$ cat config.mk
export PLATFORM = asap7
export DESIGN_NAME = butterfly_addsub
export DESIGN_NICKNAME = d
export VERILOG_FILES = /design/src/rtl/butterfly_addsub_pkg.sv /design/src/rtl/butterfly_addsub_split_carry_adder.sv /design/src/rtl/butterfly_addsub.sv
export SDC_FILE = /design/constraint.sdc
export NUM_CORES = 1
export LEC_CHECK = 0
export BUFFER_PORTS_ARGS = -buffer_cell BUFx2_ASAP7_75t_R
export CORE_ASPECT_RATIO = 1.25
export CORE_UTILIZATION = 52
export CORNER = BC
export DETAILED_ROUTE_END_ITERATION = 8
export GPL_ROUTABILITY_DRIVEN = 0
export PLACE_DENSITY = 0.82
export SLEW_MARGIN = 25
export SYNTH_ARGS = -nofsm -noshare
export SYNTH_HDL_FRONTEND = slang
export SYNTH_SLANG_ARGS = --single-unit
$ cat constraint.sdc
# times in ps, capacitances in fF
create_clock -name clk -period 210 [get_ports clk]
set_clock_uncertainty 20 [all_clocks]
set_input_delay 42 -clock clk [delete_from_list [all_inputs] [get_ports clk]]
set_output_delay 42 -clock clk [all_outputs]
set_load 2 [all_outputs]
$ cat src/rtl/butterfly_addsub_pkg.sv
// Shared FFT definitions: butterfly output-processing mode encodings.
// Also imported by the butterfly controller.
package butterfly_addsub_pkg;

  typedef enum logic [1:0] {
    MODE_WRAP  = 2'b00,
    MODE_SAT   = 2'b01,
    MODE_SCALE = 2'b10,
    MODE_RSVD  = 2'b11
  } mode_e;

endpackage

$ cat src/rtl/butterfly_addsub_split_carry_adder.sv
// N-bit ripple adder slice with carry in/out, used to split a wide add
// across pipeline stages.
module split_carry_adder #(
  parameter int unsigned N = 4
) (
  input  logic [N-1:0] a,
  input  logic [N-1:0] b,
  input  logic         cin,
  output logic [N-1:0] s,
  output logic         cout
);

  assign {cout, s} = (N+1)'(a) + (N+1)'(b) + (N+1)'(cin);

endmodule

$ cat src/rtl/butterfly_addsub.sv
// Two-stage pipelined butterfly add/subtract with wrap, saturate and scale
// output modes, valid/ready handshake and a sticky overflow flag.
module butterfly_addsub
  import butterfly_addsub_pkg::*;
#(
  parameter int unsigned WIDTH   = 8,
  parameter int unsigned LO_BITS = WIDTH / 2
) (
  input  logic             clk,
  input  logic             rst,
  input  logic [WIDTH-1:0] in_a,
  input  logic [WIDTH-1:0] in_b,
  input  logic [1:0]       in_mode,
  input  logic             in_valid,
  output logic             in_ready,
  output logic [WIDTH-1:0] out_sum,
  output logic [WIDTH-1:0] out_diff,
  output logic [1:0]       out_ovf,
  output logic             out_valid,
  input  logic             out_ready,
  output logic             ovf_sticky,
  input  logic             ovf_clr
);

  localparam int unsigned HI_BITS = WIDTH - LO_BITS;

  // Stage 1 registers
  logic [LO_BITS-1:0] s1_sum_lo_q, s1_sum_lo_d;
  logic [LO_BITS-1:0] s1_diff_lo_q, s1_diff_lo_d;
  logic               s1_sum_cy_q, s1_sum_cy_d;
  logic               s1_diff_cy_q, s1_diff_cy_d;
  logic [HI_BITS-1:0] s1_a_hi_q, s1_a_hi_d;
  logic [HI_BITS-1:0] s1_b_hi_q, s1_b_hi_d;
  mode_e              s1_mode_q, s1_mode_d;
  logic               s1_valid_q, s1_valid_d;

  // Stage 2 (output) registers
  logic [WIDTH-1:0]   out_sum_q, out_sum_d;
  logic [WIDTH-1:0]   out_diff_q, out_diff_d;
  logic [1:0]         out_ovf_q, out_ovf_d;
  logic               out_valid_q, out_valid_d;
  logic               ovf_sticky_q, ovf_sticky_d;

  logic               advance;
  logic [LO_BITS-1:0] sum_lo, diff_lo;
  logic               sum_lo_cy, diff_lo_cy;
  logic [HI_BITS-1:0] sum_hi, diff_hi;
  logic               sum_hi_cy, diff_hi_cy;
  logic [WIDTH:0]     sum_full, diff_full;
  logic [WIDTH:0]     sum_post, diff_post;

  assign advance = ~out_valid_q | out_ready;

  split_carry_adder #(.N(LO_BITS)) u_sum_lo (
    .a(in_a[LO_BITS-1:0]), .b(in_b[LO_BITS-1:0]), .cin(1'b0),
    .s(sum_lo), .cout(sum_lo_cy)
  );

  split_carry_adder #(.N(LO_BITS)) u_diff_lo (
    .a(in_a[LO_BITS-1:0]), .b(~in_b[LO_BITS-1:0]), .cin(1'b1),
    .s(diff_lo), .cout(diff_lo_cy)
  );

  split_carry_adder #(.N(HI_BITS)) u_sum_hi (
    .a(s1_a_hi_q), .b(s1_b_hi_q), .cin(s1_sum_cy_q),
    .s(sum_hi), .cout(sum_hi_cy)
  );

  split_carry_adder #(.N(HI_BITS)) u_diff_hi (
    .a(s1_a_hi_q), .b(~s1_b_hi_q), .cin(s1_diff_cy_q),
    .s(diff_hi), .cout(diff_hi_cy)
  );

  // Extra MSB of the sign-extended add is sign_a ^ sign_b ^ carry out of the top bit.
  assign sum_full  = {s1_a_hi_q[HI_BITS-1] ^ s1_b_hi_q[HI_BITS-1] ^ sum_hi_cy,
                      sum_hi, s1_sum_lo_q};
  assign diff_full = {s1_a_hi_q[HI_BITS-1] ^ ~s1_b_hi_q[HI_BITS-1] ^ diff_hi_cy,
                      diff_hi, s1_diff_lo_q};

  // Returns {ovf, result} for one exact WIDTH+1-bit value.
  function automatic logic [WIDTH:0] post_proc(input logic [WIDTH:0] full,
                                               input mode_e mode);
    logic             of;
    logic [WIDTH-1:0] r;
    of = full[WIDTH] ^ full[WIDTH-1];
    r  = full[WIDTH-1:0];
    case (mode)
      MODE_SAT: begin
        if (of) r = full[WIDTH] ? {1'b1, {(WIDTH-1){1'b0}}} : {1'b0, {(WIDTH-1){1'b1}}};
      end
      MODE_SCALE: begin
        r  = full[WIDTH:1];
        of = 1'b0;
      end
      default: ;
    endcase
    return {of, r};
  endfunction

  assign sum_post  = post_proc(sum_full, s1_mode_q);
  assign diff_post = post_proc(diff_full, s1_mode_q);

  always_comb begin
    s1_sum_lo_d  = s1_sum_lo_q;
    s1_diff_lo_d = s1_diff_lo_q;
    s1_sum_cy_d  = s1_sum_cy_q;
    s1_diff_cy_d = s1_diff_cy_q;
    s1_a_hi_d    = s1_a_hi_q;
    s1_b_hi_d    = s1_b_hi_q;
    s1_mode_d    = s1_mode_q;
    s1_valid_d   = s1_valid_q;
    out_sum_d    = out_sum_q;
    out_diff_d   = out_diff_q;
    out_ovf_d    = out_ovf_q;
    out_valid_d  = out_valid_q;
    ovf_sticky_d = ovf_sticky_q;

    if (advance) begin
      s1_sum_lo_d  = sum_lo;
      s1_diff_lo_d = diff_lo;
      s1_sum_cy_d  = sum_lo_cy;
      s1_diff_cy_d = diff_lo_cy;
      s1_a_hi_d    = in_a[WIDTH-1:LO_BITS];
      s1_b_hi_d    = in_b[WIDTH-1:LO_BITS];
      s1_mode_d    = mode_e'(in_mode);
      s1_valid_d   = in_valid;
      out_sum_d    = sum_post[WIDTH-1:0];
      out_diff_d   = diff_post[WIDTH-1:0];
      out_ovf_d    = {diff_post[WIDTH], sum_post[WIDTH]};
      out_valid_d  = s1_valid_q;
    end

    // Set on an overflowing output transfer wins over a concurrent clear.
    if (out_valid_q && out_ready && (out_ovf_q != 2'b00)) begin
      ovf_sticky_d = 1'b1;
    end else if (ovf_clr) begin
      ovf_sticky_d = 1'b0;
    end
  end

  always_ff @(posedge clk) begin
    if (rst) begin
      s1_sum_lo_q  <= '0;
      s1_diff_lo_q <= '0;
      s1_sum_cy_q  <= 1'b0;
      s1_diff_cy_q <= 1'b0;
      s1_a_hi_q    <= '0;
      s1_b_hi_q    <= '0;
      s1_mode_q    <= MODE_WRAP;
      s1_valid_q   <= 1'b0;
      out_sum_q    <= '0;
      out_diff_q   <= '0;
      out_ovf_q    <= 2'b00;
      out_valid_q  <= 1'b0;
      ovf_sticky_q <= 1'b0;
    end else begin
      s1_sum_lo_q  <= s1_sum_lo_d;
      s1_diff_lo_q <= s1_diff_lo_d;
      s1_sum_cy_q  <= s1_sum_cy_d;
      s1_diff_cy_q <= s1_diff_cy_d;
      s1_a_hi_q    <= s1_a_hi_d;
      s1_b_hi_q    <= s1_b_hi_d;
      s1_mode_q    <= s1_mode_d;
      s1_valid_q   <= s1_valid_d;
      out_sum_q    <= out_sum_d;
      out_diff_q   <= out_diff_d;
      out_ovf_q    <= out_ovf_d;
      out_valid_q  <= out_valid_d;
      ovf_sticky_q <= ovf_sticky_d;
    end
  end

  assign in_ready   = advance;
  assign out_sum    = out_sum_q;
  assign out_diff   = out_diff_q;
  assign out_ovf    = out_ovf_q;
  assign out_valid  = out_valid_q;
  assign ovf_sticky = ovf_sticky_q;

endmodule

==> flow_summary.yaml, run 1 <==
clock_tree:
  clock_latency_ps: 40
  path_clk_slew_ps: 29
  clock_path_buffers: 2
  cts_buffers: 5
  htreeDepth: 2
  cts_sinks: 40
  cts_tree: "done"
  cts-root-buf: "BUFx2"
route:
  first_pass_iters: 4
  first_iter_violations: 51
  dr_wl_m3_um: 382
  postRouteAntennaNets: 0
  dr_wl_m4_um: 59
  detail_route.vias_per_cell: 6.54
  vias: 2830
  postRouteWirelength_um: 714
  drt-m2-wl_um: 249
  drc: 0
  routedWlPerCell_um: 1.65
pwr:
  power_switching_uw: 263
  p_leak_uw: 0.0297
  ir_drop_uv: 5110
  p_int_uw: 630
  power_frac_seq_pct: 39.5
  swShare_pct: 29.4
  p_comb_share_pct: 34.4
  powerDensity_nw_per_um2: 19700
  clockPowerShare_pct: 26.1
  p_total_uw: 892
synth:
  synthTopCellsByCount: "44 x INVx1, 40 x DFFHQNx1, 30 x OA211x2"
  seq_area_frac_synth_pct: 32.9
  synth.cell_area_sq_um: 35.4
  synthTopCellsByArea: "DFFHQNx1 33%, OA211x2 9.9%, FAx1 5.8%"
  yosysMostFrequentCell: "INVx1"
  synth-main-ff-cell: "DFFHQNx1"
  ys_seq_elements: 40
  asyncSetResetFlopFracSynth_pct: 0
  synth_cell_types: 33
  syn_inst: 278
  yosysTopAreaCellShare_pct: 32.9
  synth_area_leader_cell: "DFFHQNx1"
  syn-num-nets: 311
  yosys_warnings: 1
  syn_avg_cell_area_sq_um: 0.127
timing:
  hold_violations: 0
  finalCritPeriodShare_pct: 111
  setup_ws_ps: -22.3
  rsz0062_at_grt: "true"
  worst_pin_slew_ps: 63.1
  fin_crit_ps: 232
  relSlewSlack_pct: 80.3
  max_freq_mhz: 4300
  fin_tns_setup_ps: -275
  finalMaxSlewViolations: 0
  whs_ps: 7.88
  setup_viol: 18
cells_and_area:
  n_antenna_cell: 0
  nNetsFinal: 399
  area_delta_synth_final_pct: 28.0
  stdcell_count: 433
  finish.instance_area_sq_um: 45.3
  fillCellCount: 339
  drive_above_1_share_pct: 54.8
die:
  die_h_um: 11.2
  die_x_um: 9.38
  rows: 33
  start_util_pct: 54.1
  die-area_sq_um: 105
  core_area_sq_um: 65.4
  ios: 44
hold_path:
  min-delay-path-class: "primary input to register"
critical_path:
  crit_type: "register to register"
  critPathLaunchType: "register"
  critPathCaptureType: "register"
  cp_max_fo: 7
  critPathArrivalTime_ps: 252
  critPathLaunch: "s1_a_hi_q[0]"
  r2r-start: "s1_a_hi_q[0]"
  reg2reg_to: "out_sum[0]"
  r2r_setup_slack_ps: -22
  critical_path_required_ps: 230
  rr_worst_depth: 7
  crit_end: "out_sum[0]"
grt:
  track_usage_pct: 8.58
  grt_first_pass_wirelength_um: 1170
  grt_overflow: 0
  grt_pass1_vias: 2691
  grt_max_degree: 30
placement:
  dp_cells: 412
  io_buffers: 43
  place_area_sq_um: 42.8
  hpwl_um: 549
run:
  maxCapViolCount: 0
status:
  violations: "setup timing"
  status: "finished with violations"
[worst min path at each step]
stage               start         to  slack [ps]  depth (start not counted)
3_3_place_gp   s1_valid_q  out_valid          18                          1
3_5_place_dp   s1_valid_q  out_valid          18                          1
4_1_cts               rst  out_valid           6                          3
5_1_grt               rst  out_valid           7                          3
2_1_floorplan  s1_valid_q  out_valid          17                          1
6_report              rst  out_valid           8                          3
[critical path, cell delays in order, from the launching register on]
cell      delay (ps)
DFFHQNx2          51
BUFx6f            16
FAx1              14
OA211x2           29
OR2x6             22
OR4x1             30
AO221x1           23
OA211x2           25
[final cells by class]
class | count | area [sq um] | share of cell area [%]
Clock inverter | 1 | 0.0729 | 0.161
Clock buffer | 7 | 1.04 | 2.28
Sequential cell | 40 | 11.7 | 25.8
Multi-Input combinational cell | 177 | 20.6 | 45.4
Tap cell | 66 | 1.92 | 4.24
Timing Repair Buffer | 98 | 8.09 | 17.8
Inverter | 44 | 1.95 | 4.31
[registers in the layout (all words and copies together), names as in the netlist]
register / flops
s1_b_hi_q: 4
out_valid: 1
s1_mode_q: 2
s1_a_hi_q: 4
s1_diff_lo_q: 3
out_sum: 8
out_ovf: 2
s1_valid_q: 1
s1_diff_cy_q: 1
ovf_sticky: 1
s1_sum_cy_q: 1
out_diff: 8
s1_sum_lo_q: 4
[layout by cell type (no fill, tap or decap), types with 2 or more instances in the layout]
cell type / synthesis / layout
AND2x2: 12 / 12
AND3x1: 6 / 6
AO21x1: 12 / 11
AO221x1: 8 / 8
AO32x1: 2 / 2
AOI211x1: 3 / 3
AOI21x1: 8 / 8
AOI221x1: 2 / 2
BUFx2: 12 / 54
BUFx3: 1 / 45
BUFx6f: 3 / 4
DFFHQNx1: 40 / 38
DFFHQNx2: 0 / 2
FAx1: 10 / 10
INVx1: 44 / 42
INVx2: 0 / 2
MAJx2: 2 / 2
NAND2x1: 21 / 21
NOR2x1: 5 / 5
OA211x2: 30 / 30
OA21x2: 20 / 20
OA222x2: 3 / 3
OR2x2: 10 / 9
OR3x1: 6 / 6
OR4x1: 2 / 2
XNOR2x2: 5 / 5
XOR2x2: 2 / 2
[power groups by stage]
stage	Sequential, uW	Clock (uW)	Combinational, uW
finish	352	233	307
global route	354	243	319
CTS	352	234	305
detailed placement	363	0	295
global placement	363	0	292
floorplan	362	0	218
[through the flow]
step | worst slack [ps] | util (%)
CTS | -19.0 | 68.9
finish | -22.3 | 69.3
detailed placement | -22.2 | 65.4
global placement | -19.3 | 65.4
global route | -25.4 | 69.3
floorplan | -21.8 | -
[what timing repair did]
action | in CTS | in global routing
pin swaps | 16 | 8
endpoints found under the hold margin | 6 | 0
setup buffers | 4 | 2
endpoints found under the setup margin | 19 | 19
gates cloned | 0 | 1
hold buffers | 6 | 0
resized for setup | 6 | 1
[metal layers]
layer | vias up | share of wire, % | GRT usage [%]
M7 | - | 0 | 0
M6 | 0 | 0 | 0
M5 | 0 | 3.2 | 2.86
M4 | 29 | 8.3 | 2.41
M3 | 151 | 54 | 19.4
M2 | 1537 | 35 | 16.6
M1 | 1113 | - | -
[kinds of logic (layout without fill, tap and decap cells)]
kind of cell | count (synthesis) | after routing | share of synthesized area, %
XOR/XNOR | 7 | 7 | 3.17
AND/OR/NAND/NOR | 66 | 66 | 16.9
AO/OA/AOI/OAI | 92 | 92 | 30.8
buffers and inverters | 61 | 150 | 9.71
adder cells (fa/ha/maj) | 12 | 12 | 6.50
flip-flops | 40 | 40 | 32.9
Power figures use the tool's default switching activity.
==> run 2: changes to the inputs <==
--- a/config.mk
+++ b/config.mk
@@ -12,6 +12,7 @@
 export DETAILED_ROUTE_END_ITERATION = 8
 export GPL_ROUTABILITY_DRIVEN = 0
 export PLACE_DENSITY = 0.82
+export SKIP_CTS_REPAIR_TIMING = 1
 export SLEW_MARGIN = 25
 export SYNTH_ARGS = -nofsm -noshare
 export SYNTH_HDL_FRONTEND = slang
==> run 2 against run 1 <==
The run still ends with setup timing unresolved; register-to-register slack worse by 2 ps; final area fell by 0.23%; worst setup slack lost 2.0 ps; count of clock-buffer cells in the layout is the same; sequential share of layout area is 0.058 points higher; clock power hardly changed; total power about the same; sequential power about the same; maximum frequency fell by 0.85%; via count decreased by 0.57%; non-clock buffer count decreased by 1; critical path type unchanged.
==> flow_summary.yaml, run 2 (synthesis results as in run 1) <==
route:
  postRouteAntennaNets: 0
  dr_wl_m3_um: 382
  dr_wl_m4_um: 55
  dr.max_layer_used: "M5"
  postRouteWirelength_um: 714
  first_pass_iters: 4
  routedWlPerCell_um: 1.65
  drc: 0
  drt-m2-wl_um: 254
  vias: 2814
  first_iter_violations: 47
  detail_route.vias_per_cell: 6.51
timing:
  finalCritPeriodShare_pct: 112
  whs_ps: 7.61
  max_freq_mhz: 4270
  fin_tns_setup_ps: -300
  fin_crit_ps: 234
  setup_ws_ps: -24.3
  worst_pin_slew_ps: 63.1
  hold_violations: 0
  finalMaxSlewViolations: 0
  rsz0062_at_grt: "true"
  relSlewSlack_pct: 80.3
  setup_viol: 18
critical_path:
  critPathCaptureType: "register"
  cp_max_fo: 7
  critPathLaunchType: "register"
  crit_chain: "BUFx3 -> FAx1 -> OA211x2 -> OR2x6 -> OR4x1 -> AO221x1 -> OA211x2"
  critPathLaunch: "s1_a_hi_q[0]"
  crit_top_cell: "OA211x2"
  critPathArrivalTime_ps: 254
  r2r-start: "s1_a_hi_q[0]"
  crit_type: "register to register"
  critical_path_required_ps: 230
  critical-path-max-stage-delay_ps: 50
  slowest_stage: "DFFHQNx2"
run:
  maxCapViolCount: 0
die:
  rows: 33
  die_h_um: 11.2
  core_area_sq_um: 65.4
  start_util_pct: 54.1
  die-area_sq_um: 105
  ios: 44
  die_x_um: 9.38
pwr:
  clockPowerShare_pct: 26.2
  p_int_uw: 629
  p_leak_uw: 0.0296
  p_comb_share_pct: 34.3
  powerDensity_nw_per_um2: 19700
  power_switching_uw: 263
  power_frac_seq_pct: 39.5
  swShare_pct: 29.5
  ir_drop_uv: 5060
cells_and_area:
  regArea_sq_um: 11.7
  drive_above_1_share_pct: 54.4
  n_antenna_cell: 0
  final_common_cell: "BUFx2"
  nNetsFinal: 398
  fillCellCount: 342
  area_delta_synth_final_pct: 27.7
  multiInputGateArea_sq_um: 20.6
  stdcell_count: 432
  final_cell_mix: "54 x BUFx2, 44 x BUFx3, 42 x INVx1"
clock_tree:
  cts-root-buf: "BUFx2"
  cts_buffers: 5
  htreeDepth: 2
  path_clk_slew_ps: 29
  cts_tree: "done"
  cts_sinks: 40
  clock_path_buffers: 2
  clock_latency_ps: 40
placement:
  dp_cells: 412
  io_buffers: 43
  preCtsSetupSlack_ps: -22.2
  hpwl_um: 549
grt:
  grt_first_pass_wirelength_um: 1140
  grt_max_degree: 30
  track_usage_pct: 8.35
  grt_pass1_vias: 2645
  grt_overflow: 0
hold_path:
  min-delay-path-class: "primary input to register"
  min_from: "rst"
status:
  status: "finished with violations"
  violations: "setup timing"
-- run 2: cell types whose count changed in the layout (fill, tap and decap cells not counted) --
cell    previous run  this run
AO22x1             1         2
BUFx3             45        44
AO22x2             1         0
-- run 2: layout make-up --
type                            count  share of cell area, %
Clock buffer                        7                   2.29
Clock inverter                      1                  0.161
Inverter                           44                   4.32
Multi-Input combinational cell    177                   45.4
Sequential cell                    40                   25.8
Tap cell                           66                   4.25
Timing Repair Buffer               97                   17.7
-- run 2: worst paths after layout --
| check | end | slack [ps] | cells after the start |
|---|---|---|---|
| min | out_valid | 8 | 3 |
| min reg2reg | out_valid | 17 | 1 |
| max | out_sum[0] | -24 | 7 |
| max reg2reg | out_sum[0] | -24 | 7 |
-- run 2: metal layers --
metal,track usage (%),up-vias
M7,0,-
M3,18.8,155
M1,-,1111
M5,2.78,0
M4,2.29,22
M2,16.4,1526
M6,0,0
-- run 2: per-stage QoR --
stage / area [sq um] / total power, uW / util, %
floorplan: 35.5 / 579 / -
global placement: 42.8 / 655 / 65.4
detailed placement: 42.8 / 659 / 65.4
CTS: 43.9 / 883 / 67.1
global route: 45.2 / 914 / 69.1
finish: 45.2 / 891 / 69.1
-- run 2: power by group through the flow --
stage | registers (uW) | clock network, uW | logic, uW
2_1_floorplan | 362 | 0 | 218
3_3_place_gp | 363 | 0 | 292
3_5_place_dp | 363 | 0 | 295
4_1_cts | 352 | 234 | 296
5_1_grt | 354 | 243 | 317
6_report | 352 | 234 | 306
-- run 2: critical path: cells and delay by family, from the launching register on --
kind / cells / cell delay [ps]
and+or+nand+nor: 2 / 53
DFF: 1 / 50
buffers and inverters: 1 / 18
AOI/OAI and AO/OA: 3 / 77
adders and majority gates: 1 / 15
==> run 3: changes to the inputs <==
--- a/config.mk
+++ b/config.mk
@@ -11,7 +11,7 @@
 export CORNER = BC
 export DETAILED_ROUTE_END_ITERATION = 8
 export GPL_ROUTABILITY_DRIVEN = 0
-export PLACE_DENSITY = 0.82
+export PLACE_DENSITY = 0.87
 export SKIP_CTS_REPAIR_TIMING = 1
 export SLEW_MARGIN = 25
 export SYNTH_ARGS = -nofsm -noshare
==> run 3 against run 2 <==
The flow still finishes with violations (setup timing); combinational power fell by 2%; sequential share of layout area increased by 0.45 points; final area fell by 1.7%; wire length rose by 0.14%; via count decreased by 0.46%; flip-flop and latch count did not move; final cell count is 1.9% lower; critical path type unchanged; critical endpoint unchanged; highest routed layer unchanged.
==> flow_summary.yaml, run 3 (synthesis results as in run 1) <==
die:
  die_h_um: 11.2
  rows: 33
  core_area_sq_um: 65.4
  start_util_pct: 54.1
  die_x_um: 9.38
  die-area_sq_um: 105
  ios: 44
critical_path:
  crit_buf_inv: 1
  crit_top_cell: "OA211x2"
  crit_type: "register to register"
  critical_path_required_ps: 230
  critPathLaunchType: "register"
  r2r-start: "s1_a_hi_q[0]"
  cp.depth: 7
  critPathLaunch: "s1_a_hi_q[0]"
  critPathCaptureType: "register"
  cpLargestDelayFamily: "compound AO/OA/AOI/OAI gates"
  slowest_stage: "DFFHQNx2"
  critPathArrivalTime_ps: 255
  crit_chain: "BUFx6f -> FAx1 -> OA211x2 -> OR2x6 -> OR4x1 -> AO221x1 -> OA211x2"
  cp_max_fo: 8
  critical-path-max-stage-delay_ps: 50
  rr_worst_depth: 7
route:
  drt-m2-wl_um: 235
  postRouteWirelength_um: 715
  dr_wl_m3_um: 391
  dr_wl_m4_um: 65
  detail_route.vias_per_cell: 6.61
  first_pass_iters: 3
  first_iter_violations: 71
  postRouteAntennaNets: 0
  vias: 2801
  routedWlPerCell_um: 1.69
  drc: 0
timing:
  fin_crit_ps: 235
  hold_violations: 0
  relSlewSlack_pct: 81.7
  fin_tns_setup_ps: -254
  finalCritPeriodShare_pct: 112
  rsz0062_at_grt: "true"
  whs_ps: 7.13
  worst_pin_slew_ps: 58.7
  setup_viol: 19
  finalMaxSlewViolations: 0
  setup_ws_ps: -25.1
  max_freq_mhz: 4250
status:
  status: "finished with violations"
  violations: "setup timing"
clock_tree:
  cts_tree: "done"
  htreeDepth: 2
  cts_sinks: 40
  cts-root-buf: "BUFx2"
  clock_path_buffers: 2
  path_clk_slew_ps: 29
  cts_buffers: 5
  clock_latency_ps: 41
hold_path:
  min-delay-path-class: "primary input to register"
  worstHoldPathCells: 3
  min_from: "rst"
placement:
  dp_cells: 408
  hpwl_um: 551
  io_buffers: 43
grt:
  grt_first_pass_wirelength_um: 1160
  grt_use_m2_pct: 17.2
  grt_pass1_vias: 2643
  grt_util_m3_pct: 18.8
  grt_use_m4_pct: 2.45
  grt_max_degree: 30
  grt-busiest-layer: "M3"
  track_usage_pct: 8.53
  grt_overflow: 0
run:
  maxCapViolCount: 0
cells_and_area:
  nNetsFinal: 390
  final_common_cell: "BUFx2"
  n_antenna_cell: 0
  drive_above_1_share_pct: 53.1
  final_cell_mix: "54 x BUFx2, 43 x INVx1, 38 x DFFHQNx1"
  area_delta_synth_final_pct: 25.5
  stdcell_count: 424
pwr:
  p_leak_uw: 0.0285
  ir_drop_uv: 4560
  powerDensity_nw_per_um2: 20000
run 3: cell count changes in the layout (fill, tap and decap cells not counted):
cell / before / now
BUFx3: 44 / 37
BUFx6f: 4 / 3
INVx1: 42 / 43
INVx2: 2 / 1
run 3: worst register-to-register path, stage by stage, from the launching register on:
cell      delay, ps
DFFHQNx2         50
BUFx6f           16
FAx1             15
OA211x2          30
OR2x6            23
OR4x1            32
AO221x1          24
OA211x2          26
run 3: layout make-up:
type	count	area (sq um)
clock inverter	1	0.0729
inverter	44	1.94
timing repair buffer	89	7.25
clock buffer	7	1.04
fill	307	21.0
tap	66	1.92
sequential	40	11.7
multi-input combinational	177	20.6
run 3: per-layer routing:
metal / vias to the layer above / share of wire, %
M2: 1524 / 33
M5: 0 / 3.2
M6: 0 / 0
M3: 152 / 55
M7: - / 0
M1: 1096 / -
M4: 29 / 9.1
run 3: per-stage QoR:
step	setup WS [ps]	power, uW	utilization (%)	cell area [sq um]
6_report	-25.1	888	68.0	44.5
5_1_grt	-30.2	911	68.0	44.5
4_1_cts	-25.8	880	66.5	43.5
3_5_place_dp	-21.2	655	64.8	42.4
3_3_place_gp	-18.5	651	64.8	42.4
2_1_floorplan	-21.8	579	-	35.5
run 3: path summary, 6_finish.rpt:
| path | endpoint | slack, ps |
|---|---|---|
| worst max-delay path | out_sum[0] | -25 |
| worst min-delay path | out_valid | 7 |
| worst max register to register | out_sum[0] | -25 |
| worst min register to register | out_valid | 20 |
run 3: report_power, final:
part | switching [uW] | internal [uW] | leakage, uW
combinational | 132 | 167 | 0.0210
sequential | 27.4 | 327 | 0.00651
clock | 104 | 131 | 0.000951
